<file path="config.mk">
export PLATFORM = ihp-sg13g2
export DESIGN_NAME = fastreadout_packet_rx
export DESIGN_NICKNAME = d
export VERILOG_FILES = /design/src/rtl/fastreadout_packet_rx.sv
export SDC_FILE = /design/constraint.sdc
export NUM_CORES = 1
export LEC_CHECK = 0
export ABC_CLOCK_PERIOD_IN_PS = 1100
export BUFFER_PORTS_ARGS = -buffer_cell sg13g2_buf_4
export CORE_MARGIN = 20
export CORE_UTILIZATION = 33
export CTS_CLUSTER_DIAMETER = 200
export DETAILED_ROUTE_END_ITERATION = 10
export MAX_ROUTING_LAYER = Metal4
export PLACE_DENSITY_LB_ADDON = 0.1
export SYNTH_ARGS = -nofsm -noshare
export SYNTH_HDL_FRONTEND = slang
export SYNTH_SLANG_ARGS = --single-unit
export TNS_END_PERCENT = 5
</file>
<file path="constraint.sdc">
create_clock -name clk -period 1.1 [get_ports clk]
set_input_delay 0.055 -clock clk [delete_from_list [all_inputs] [get_ports clk]]
set_output_delay 0.055 -clock clk [all_outputs]
set_load 0.05 [all_outputs]
</file>
<file path="src/rtl/fastreadout_packet_rx.sv">
`timescale 1ns/1ps
// fastreadout_packet_rx: receive-side deframer for the fastreadout byte stream.
// Hunts for SYNC, parses HDR, buffers up to 16 payload bytes, checks the
// additive checksum and releases good payloads on a valid/ready output.
//
// Ports:
//   clk, rst_n      clock, synchronous active-low reset
//   rx_data/valid   incoming stream byte (no backpressure)
//   out_ready       downstream accepts out_data
//   out_data/valid  released payload byte
//   out_last        final payload byte of the packet
//   out_channel     channel id of the packet being released
//   pkt_ok/pkt_err  one-cycle checksum match / mismatch pulses
//   rx_drop         rx byte discarded while draining
//   err_count       saturating checksum error count
//   busy            deframer not hunting for sync
module fastreadout_packet_rx #(
    parameter logic [7:0] SYNC   = 8'hA5,
    parameter int         MAXLEN = 16
) (
    input  logic       clk,
    input  logic       rst_n,
    input  logic [7:0] rx_data,
    input  logic       rx_valid,
    input  logic       out_ready,
    output logic [7:0] out_data,
    output logic       out_valid,
    output logic       out_last,
    output logic [3:0] out_channel,
    output logic       pkt_ok,
    output logic       pkt_err,
    output logic       rx_drop,
    output logic [7:0] err_count,
    output logic       busy
);

    localparam logic [2:0] S_HUNT  = 3'd0;
    localparam logic [2:0] S_HDR   = 3'd1;
    localparam logic [2:0] S_PAY   = 3'd2;
    localparam logic [2:0] S_CHK   = 3'd3;
    localparam logic [2:0] S_DRAIN = 3'd4;

    logic [2:0] state;
    logic [3:0] chan;
    logic [3:0] len;
    logic [3:0] wr_ptr;
    logic [3:0] rd_ptr;
    logic [7:0] sum;
    logic [7:0] pbuf [MAXLEN];

    // Length code 0 means 16 bytes; len-1 wraps to 15, so
    // the final index is simply len-1 in 4-bit arithmetic.
    logic [3:0] last_idx;
    assign last_idx = len - 4'd1;

    logic draining;
    assign draining = (state == S_DRAIN);

    logic xfer;
    assign xfer = draining && out_ready;

    always_ff @(posedge clk) begin
        if (!rst_n) begin
            state     <= S_HUNT;
            chan      <= 4'd0;
            len       <= 4'd0;
            wr_ptr    <= 4'd0;
            rd_ptr    <= 4'd0;
            sum       <= 8'd0;
            pkt_ok    <= 1'b0;
            pkt_err   <= 1'b0;
            err_count <= 8'd0;
        end else begin
            pkt_ok  <= 1'b0;
            pkt_err <= 1'b0;
            unique case (state)
                S_HUNT: begin
                    if (rx_valid && rx_data == SYNC)
                        state <= S_HDR;
                end
                S_HDR: begin
                    // No resync: a SYNC value here is a header.
                    if (rx_valid) begin
                        chan   <= rx_data[7:4];
                        len    <= rx_data[3:0];
                        sum    <= rx_data;
                        wr_ptr <= 4'd0;
                        state  <= S_PAY;
                    end
                end
                S_PAY: begin
                    if (rx_valid) begin
                        sum    <= sum + rx_data;
                        wr_ptr <= wr_ptr + 4'd1;
                        if (wr_ptr == last_idx)
                            state <= S_CHK;
                    end
                end
                S_CHK: begin
                    if (rx_valid) begin
                        if (rx_data == sum) begin
                            pkt_ok <= 1'b1;
                            rd_ptr <= 4'd0;
                            state  <= S_DRAIN;
                        end else begin
                            pkt_err <= 1'b1;
                            if (err_count != 8'hFF)
                                err_count <= err_count + 8'd1;
                            state <= S_HUNT;
                        end
                    end
                end
                S_DRAIN: begin
                    if (xfer) begin
                        rd_ptr <= rd_ptr + 4'd1;
                        if (rd_ptr == last_idx)
                            state <= S_HUNT;
                    end
                end
                default: state <= S_HUNT;
            endcase
        end
    end

    // Payload storage needs no reset; contents are
    // only read back after a complete good frame.
    always_ff @(posedge clk) begin
        if (state == S_PAY && rx_valid)
            pbuf[wr_ptr] <= rx_data;
    end

    // Outputs are gated by DRAIN so they read 0 whenever
    // nothing is being presented.
    assign out_valid   = draining;
    assign out_data    = draining ? pbuf[rd_ptr] : 8'd0;
    assign out_channel = draining ? chan : 4'd0;
    assign out_last    = draining && (rd_ptr == last_idx);
    assign rx_drop     = draining && rx_valid;
    assign busy        = (state != S_HUNT);

endmodule

</file>
[After elaboration in Yosys (flattened, before gate mapping)]
Memory sizes are Yosys's and may differ from the RTL's. A register that Yosys moved wholly into a read port is not among the register bits.
Index checks and enable logic that the tools add are counted.
Storage, ports and cells
  bits in registers: 37
  memory bits (writable): 128
  input bits: 12
  output and inout bits: 26
  word-level logic and storage cells: 75
  memories: 1
Cells by class
  add/subtract/negate cells: 5
  equal/unequal tests: 17
  muxes and demuxes: 27
  bitwise gates (word level): 1
  reduce and logical (&&, ||, !) cells: 15
Memory list
  pbuf: depth 16, bits a word 8, rd ports 1, clocked after memory_dff 1, write ports 1, line 49  | logic [7:0] pbuf [MAXLEN];
Operator list (number)
  two-way mux 4 bit: 8
  two-way mux 3 bit: 8
  two-way mux 8 bit: 3
  one-hot mux 4 bit (2 select lines): 2
  one-hot mux 8 bit (2 select lines): 1
  one-hot mux 3 bit (5 select lines): 1
  != test 2 bit (second input constant): 6
  adder 4 x 1 -> 4 bit (second input constant): 2
  adder 8 x 1 -> 8 bit (second input constant): 1
  adder 8 bit: 1
  == test 4 bit: 2
  == test 8 bit: 1
  == test 8 bit (second input constant): 1
  != test 8 bit (second input constant): 1
  AND reduction 4 bit: 2
  AND reduction 7 bit: 1
  == test 3 x 2 -> 1 bit (second input constant): 2
  AND reduction 3 bit: 2
  logical AND 1 bit: 5
  two-way mux 1 bit: 4
  != test 2 x 1 -> 1 bit (second input constant): 2
  nonzero test 2 bit: 2
  subtractor 4 x 1 -> 4 bit (second input constant): 1
  == test 3 x 1 -> 1 bit (second input constant): 1
  5 further kinds: 5

[Depth between registers and ports, before layout]
Gate-level depths: netlist (run 1).
  word-level depth: 6
  gate-level depth with buffers: 10
  depth with buffers taken out: 8

[Least setup slack after synthesis (run 1)]
Ideal clock, no wire load.
  path kind: register to register
  from: reg err_count[1]
  to: reg err_count[2]
  setup time: 0.122 ns
  arrival time: 1.113 ns
  required time: 0.978 ns
  path slack: -0.135 ns
  cell stages (with the launch flop): 8
  path buffers: 0
  period minus slack after synthesis: 1.235 ns
  path through: dfrbpq_1 -> and4_1 -> and2_1 -> nand4_1 -> nand2_2 -> nor3_1 -> xnor2_1 -> nor2_1
Between the ends
  cells in the longest elaborated chain, start to end: 2
  elaborated cells between the ends (all ways): 3
  those cells by class: 1 x add/sub; 1 x eq/ne; 1 x reduce/logical
Ends and longest elaborated chain
  start, declared: line 33  | output logic [7:0] err_count,
  start signal, assigned: line 108  | err_count <= err_count + 8'd1;
  parallel branches: the longest is 2 deep, another holds adder 8 x 1 -> 8 bit
Several ways; the timed one is not identified.
A chain may end at the register's enable or synchronous reset.

==> results_dict.tcl, run 1 <==
set metrics [dict create \
    outcome "complete, but fails checks" \
    failed_checks "max-fanout violations, negative setup slack" \
    power_density_mw_per_mm2 733 \
    yosys-top-cells-count "dfrbpq_1 (169), nand2_1 (87), o21ai_1 (78)" \
    slew_headroom_pct 90.4 \
    drv_fanout 1 \
    area_growth_pct 31.5 \
    ant_nets 0 \
    crit_chain "buf_4 -> buf_16 -> mux4_1 -> mux4_1 -> and2_1 -> buf_4" \
    synth.area.top_cells "dfrbpq_1 (53%), mux4_1 (9.7%), mux2_1 (8.4%)" \
    critPathKind "reg -> out" \
    setup-tns-final_ns -12.46 \
    fin_nets 1142 \
    startpoint_type "flop" \
    core_area_sq_mm 0.0460 \
    cts-root-buf "buf_8" \
    antenna_found_initial 0 \
    grt_pass1_vias 6787 \
    firstDrtPassIters 4 \
    arrival_ns 1.46 \
    hold_path.class "in -> reg" \
    clkSlewWorstSetupHoldPaths_ns 0.03 \
    fp.dieW_microns 258 \
    ys_types 38 \
    ctsHtreeMaxLevel 5 \
    finalWorstSetupSlack_ns -0.411 \
    cts_sinks 169 \
    slowest_stage "mux4_1" \
    grt_pass1_wl_microns 47100 \
    ir_worst_vdd_mv 11.6 \
    cts_tree "done" \
    period_needed_ns 1.51 \
    max_stage_delay_ns 0.24 \
    die-area_sq_mm 0.0664 \
    worst_pin_slew_ns 0.240 \
    routed-via-count 6209 \
    critical_path.max_fanout 8 \
    max_freq_ghz 0.662 \
    ys.flop_type "dfrbpq_1" \
    clock_latency_ns 0.38 \
    ys_seq_area_share_pct 52.9 \
    ctsLongestPathBuffers 3 \
    via_per_inst 5.46 \
    maxSlewViolCount 0 \
    critical_path_required_ns 1.04 \
    antenna_cells 0 \
    synthCells 760 \
    end_kind "primary output" \
    routed_wl_microns 30700 \
    cts_buffers 49 \
    leakage_uw 1.72 \
    ys_seq_elements 169 \
    critical_path.top_delay_family "multiplexers" \
    grt_usage_pct 8.75 \
    finClkSkew_ns 0.0180 \
    rows 56 \
    yosysTopAreaCell "dfrbpq_1" \
    avgSynthCellArea_sq_um 20.6 \
    grt_overflow_total 0 \
    place.gp.congestion 0.588 \
    drc 0 \
    synth_top_area_share_pct 52.9 \
    rsz0062_at_grt "yes" \
    grt_max_degree 17 \
    yosysMostFrequentCell "dfrbpq_1" \
    pin_count 38 \
    period_share_pct 137 \
    layout-drive-gt1-share_pct 19.9 \
    synth_area_sq_mm 0.0156 \
    worst-path-buf-inv 3 \
    place_hpwl_microns 23500 \
    num_tap_cells 0 \
    drv_cap 0 \
    first_iter_violations 263 \
    port_buffers 37 \
    synth_warnings 1 \
    hold_viol 0 \
    die-height_microns 258 \
    initial_utilization_pct 34.0 \
    wl_per_cell_microns 27.0 \
    setup_viol 158 \
    hold_ws_ns 0.0431 \
]
## repair_timing
item | CTS | global route
hold buffers | 4 | 0
pin swaps | 13 | 11
endpoints found under the hold margin | 16 | 0
setup endpoints to repair | 170 | 181
setup buffers | 0 | 2
resized for setup | 35 | 20
## final cells by class
class,instances,area (sq um)
multi-input combinational,493,6540
clock buffer,50,1510
inverter,24,132
sequential,169,8300
clock inverter,9,49.0
tie,169,1230
timing repair buffer,224,2790
fill,2716,25500
## routing by layer
layer | vias up | wire (microns) | global-route usage, %
Metal5 | - | 0 | -
Metal4 | 0 | 257 | 0.0394
Metal3 | 44 | 14400 | 11.1
Metal2 | 2767 | 16000 | 14.5
Metal1 | 3398 | - | -
## registers in the layout (all words and copies together) (netlist names), 3 cells and up, named ones only
signal     count
chan           4
err_count      8
len            4
pbuf         128
rd_ptr         4
state          3
sum            8
wr_ptr         4
## final timing paths
| check | to | cells past startpoint | start | slack, ns |
|---|---|---|---|---|
| setup / recovery | out_data[2] | 6 | flop | -0.41 |
| hold / removal | state[0]$_SDFFE_PN0P_ | 5 | rx_valid | 0.04 |
| setup reg to reg | sum[7]$_SDFFE_PN0P_ | 7 | sum[1]$_SDFFE_PN0P_ | -0.21 |
| hold reg to reg | pbuf[6][7]$_DFFE_PP_ | 2 | pbuf[6][7]$_DFFE_PP_ | 0.28 |
## cells in the final DEF (no fill, tap or decap), drive strengths merged
cell type,instances
buf,270
tiehi,169
dfrbpq,169
nand2,99
o21ai,78
mux2,72
mux4,40
nor2,40
inv,33
a21oi,25
and2,19
xnor2,16
nor3,14
nor2b,12
xor2,11
nand3,10
a221oi,9
nand4,8
or2,7
and3,6
a22oi,6
nand2b,6
and4,4
dlygate4sd3,4
nand3b,3
nor4,3
a21o,3
or4,1
or3,1
## kinds of logic (layout without fill, tap and decap cells)
group / Yosys count / count (layout) / share of synthesized area, %
xor gates and xnor gates: 27 / 27 / 2.51
buffers and inverters: 97 / 307 / 5.81
other: 1 / 169 / 0.0464
DFF: 169 / 169 / 52.9
AOI/OAI and AO/OA: 121 / 121 / 7.51
and+or+nand+nor: 233 / 233 / 13.1
muxes: 112 / 112 / 18.1
## power by group
| part | internal, uW | switching, uW |
|---|---|---|
| clock network | 4350 | 2100 |
| registers | 8330 | 1.17 |
| logic | 95.4 | 204 |
| total | 12800 | 2300 |
## worst reg2reg max path, delay by kind of cell, from the launching register on
kind / cells / stage delay [ns]
AND/OR/NAND/NOR: 4 / 0.53
flip-flops: 1 / 0.19
AO/OA/AOI/OAI: 3 / 0.45
## per-stage QoR
step,worst slack (ns),instance area [sq um],utilization (%),total power (uW),instances
floorplan,-0.0910,16900,-,8580,928
global placement,-0.179,18700,40.6,8690,1073
detailed placement,-0.171,18700,40.6,8680,1073
CTS,-0.435,20400,44.4,15200,1136
global route,-0.504,20600,44.7,15500,1138
finish,-0.411,20600,44.7,15100,1138
Power figures use the tool's default switching activity.
==> run 2, diff against run 1 <==
--- a/config.mk
+++ b/config.mk
@@ -8,11 +8,13 @@
 export ABC_CLOCK_PERIOD_IN_PS = 1100
 export BUFFER_PORTS_ARGS = -buffer_cell sg13g2_buf_4
 export CORE_MARGIN = 20
-export CORE_UTILIZATION = 33
+export CORE_UTILIZATION = 30
 export CTS_CLUSTER_DIAMETER = 200
+export CTS_CLUSTER_SIZE = 6
 export DETAILED_ROUTE_END_ITERATION = 10
 export MAX_ROUTING_LAYER = Metal4
 export PLACE_DENSITY_LB_ADDON = 0.1
+export SLEW_MARGIN = 15
 export SYNTH_ARGS = -nofsm -noshare
 export SYNTH_HDL_FRONTEND = slang
 export SYNTH_SLANG_ARGS = --single-unit
==> run 2 against run 1 <==
- the flow still finishes with violations (max-fanout violations, negative setup slack)
- global-route usage shrank 0.93 points
- combinational power shrank 6%
- cell area shrank 0.79%
- power shrank 0.24%
- sequential share of layout area grew 0.30 points
- sequential power is essentially flat
- worst setup slack gained 0.031 ns
- critical path depth is the same
- non-clock buffer count grew 5
- largest power group unchanged
- largest cell class unchanged
- final cell count grew 0.44%
- via count shrank 1.4%
==> results_dict.tcl, run 2 (synthesis gave the netlist of run 1 again) <==
set metrics [dict create \
    outcome "complete, but fails checks" \
    failed_checks "max-fanout violations, negative setup slack" \
    cts_sinks 169 \
    worst_pin_slew_ns 0.240 \
    cts_buffers 49 \
    hold_path.startpoint "rx_valid" \
    setup-tns-final_ns -8.45 \
    max_stage_delay_ns 0.25 \
    regMostFlops "pbuf" \
    regArea_sq_mm 0.00830 \
    area_growth_pct 30.4 \
    wl_metal3_microns 14100 \
    die-height_microns 268 \
    rows 59 \
    ctsHtreeMaxLevel 5 \
    metal2_length_microns 15900 \
    arrival_ns 1.42 \
    firstDrtPassIters 7 \
    end_kind "primary output" \
    reg2reg_slack_ns -0.14 \
    clock_latency_ns 0.37 \
    port_buffers 37 \
    cts-root-buf "buf_8" \
    power_uw 15000 \
    routed-via-count 6123 \
    die-area_sq_mm 0.0720 \
    pin_count 38 \
    setup_viol 116 \
    timing.reg2reg.worst_path_depth 7 \
    cts_tree "done" \
    hold_path.class "in -> reg" \
    drv_cap 0 \
    drc 0 \
    power_density_mw_per_mm2 737 \
    critical_path.top_delay_family "multiplexers" \
    layout_common_cells "tiehi (169), dfrbpq_1 (160), buf_1 (109)" \
    clkSlewWorstSetupHoldPaths_ns 0.03 \
    antenna_cells 0 \
    design_area_sq_mm 0.0204 \
    timing.hold.worst_path_depth 5 \
    critical_path_required_ns 1.04 \
    whs_endpoint "state[0]$_SDFFE_PN0P_" \
    place.gp.congestion 0.591 \
    finalWorstSetupSlack_ns -0.380 \
    grt_pass1_vias 6753 \
    final_common_cell "tiehi" \
    initial_utilization_pct 30.8 \
    via_per_inst 5.36 \
    leakage_uw 2.02 \
    period_share_pct 135 \
    hold_viol 0 \
    ant_nets 0 \
    metal4WireLength_microns 290 \
    grt_overflow_total 0 \
    reg_top3 "pbuf x128, err_count x8, sum x8" \
    antenna_found_initial 0 \
    ctsLongestPathBuffers 3 \
    fp.dieW_microns 268 \
    largest_reg_flops 128 \
    place_area_sq_mm 0.0185 \
    critPathKind "reg -> out" \
    regToRegEndpoint "sum[5]$_SDFFE_PN0P_" \
    timing.critical_path.mode_cell "mux4_1" \
    routed_wl_microns 30300 \
    crit_chain "buf_8 -> buf_2 -> mux4_1 -> mux4_1 -> and2_1 -> buf_4" \
    finClkSkew_ns 0.00684 \
    period_needed_ns 1.48 \
    critical_path.max_fanout 8 \
    worst-path-buf-inv 3 \
    grt_usage_pct 7.82 \
    ir_worst_vdd_mv 21.8 \
    dp_slack_ns -0.163 \
    grt_pass1_wl_microns 46900 \
    rsz0062_at_grt "yes" \
    slew_headroom_pct 90.4 \
    r2r-start "sum[1]$_SDFFE_PN0P_" \
    max_freq_ghz 0.676 \
    core_area_sq_mm 0.0508 \
    place_hpwl_microns 23400 \
    layout-drive-gt1-share_pct 18.6 \
    n_fill_cell 3136 \
    fin_nets 1147 \
    maxSlewViolCount 0 \
    num_tap_cells 0 \
    drv_fanout 1 \
    wl_per_cell_microns 26.5 \
    startpoint_type "flop" \
    slowest_stage "mux4_1" \
    multiInputGateArea_sq_mm 0.00651 \
    grt_max_degree 17 \
    first_iter_violations 137 \
]
## run 2: cell types whose count changed in the layout (fill, tap and decap cells not counted), sizes merged
| cell | delta |
|---|---|
| buf | +4 |
| dlygate4sd3 | +1 |
## run 2: worst max path at each step
stage                                     start                    end  slack, ns  depth (start not counted)
after detailed placement  state[0]$_SDFFE_PN0P_  pbuf[13][4]$_DFFE_PP_      -0.16                          7
after floorplan             sum[0]$_SDFFE_PN0P_    sum[5]$_SDFFE_PN0P_      -0.09                          8
after global routing                       flop            out_data[3]      -0.50                          6
after global placement    state[0]$_SDFFE_PN0P_  pbuf[13][5]$_DFFE_PP_      -0.17                          7
after CTS                                  flop            out_data[5]      -0.46                          6
final                                      flop            out_data[0]      -0.38                          6
## run 2: area by class of cell
type	instances	area share (%)
clock buffer	50	7.41
clock inverter	9	0.240
inverter	24	0.649
multi-input combinational	493	31.9
sequential	169	40.7
tie	169	6.01
timing repair buffer	229	13.1
## run 2: worst reg2reg max path, delay by kind of cell (launching register included)
family / cells / stage delay [ns]
AND/OR/NAND/NOR: 3 / 0.42
AO/OA/AOI/OAI: 3 / 0.36
flip-flops: 1 / 0.19
XOR/XNOR: 1 / 0.13
## run 2: repair_timing
| item | 4_1_cts | 5_1_grt |
|---|---|---|
| resized for setup | 23 | 22 |
| endpoints found under the hold margin | 14 | 0 |
| pin swaps | 23 | 7 |
| gates cloned | 0 | 0 |
| hold buffers | 5 | 0 |
| setup buffers | 0 | 4 |
| endpoints found under the setup margin | 170 | 176 |
## run 2: report_power, final
group / total, uW / internal, uW / switching (uW)
sequential: 8330 / 8330 / 1.20
combinational: 281 / 87.9 / 193
clock: 6430 / 4350 / 2080
total: 15000 / 12800 / 2280
## run 2: routing by layer
| layer | global-route usage [%] | part of all wire [%] | vias up |
|---|---|---|---|
| Metal4 | 0.0536 | 0.96 | 0 |
| Metal2 | 13.2 | 53 | 2657 |
| Metal3 | 9.71 | 46 | 50 |
| Metal1 | - | - | 3416 |
| Metal5 | - | 0 | - |
## run 2: stage by stage
step / utilization [%] / std cells / hold slack, ns
after floorplan: - / 928 / 0.201
after global placement: 36.4 / 1075 / 0.262
after detailed placement: 36.4 / 1075 / 0.257
after CTS: 39.9 / 1139 / 0.000784
after global routing: 40.1 / 1143 / 0.0119
final: 40.1 / 1143 / 0.0215
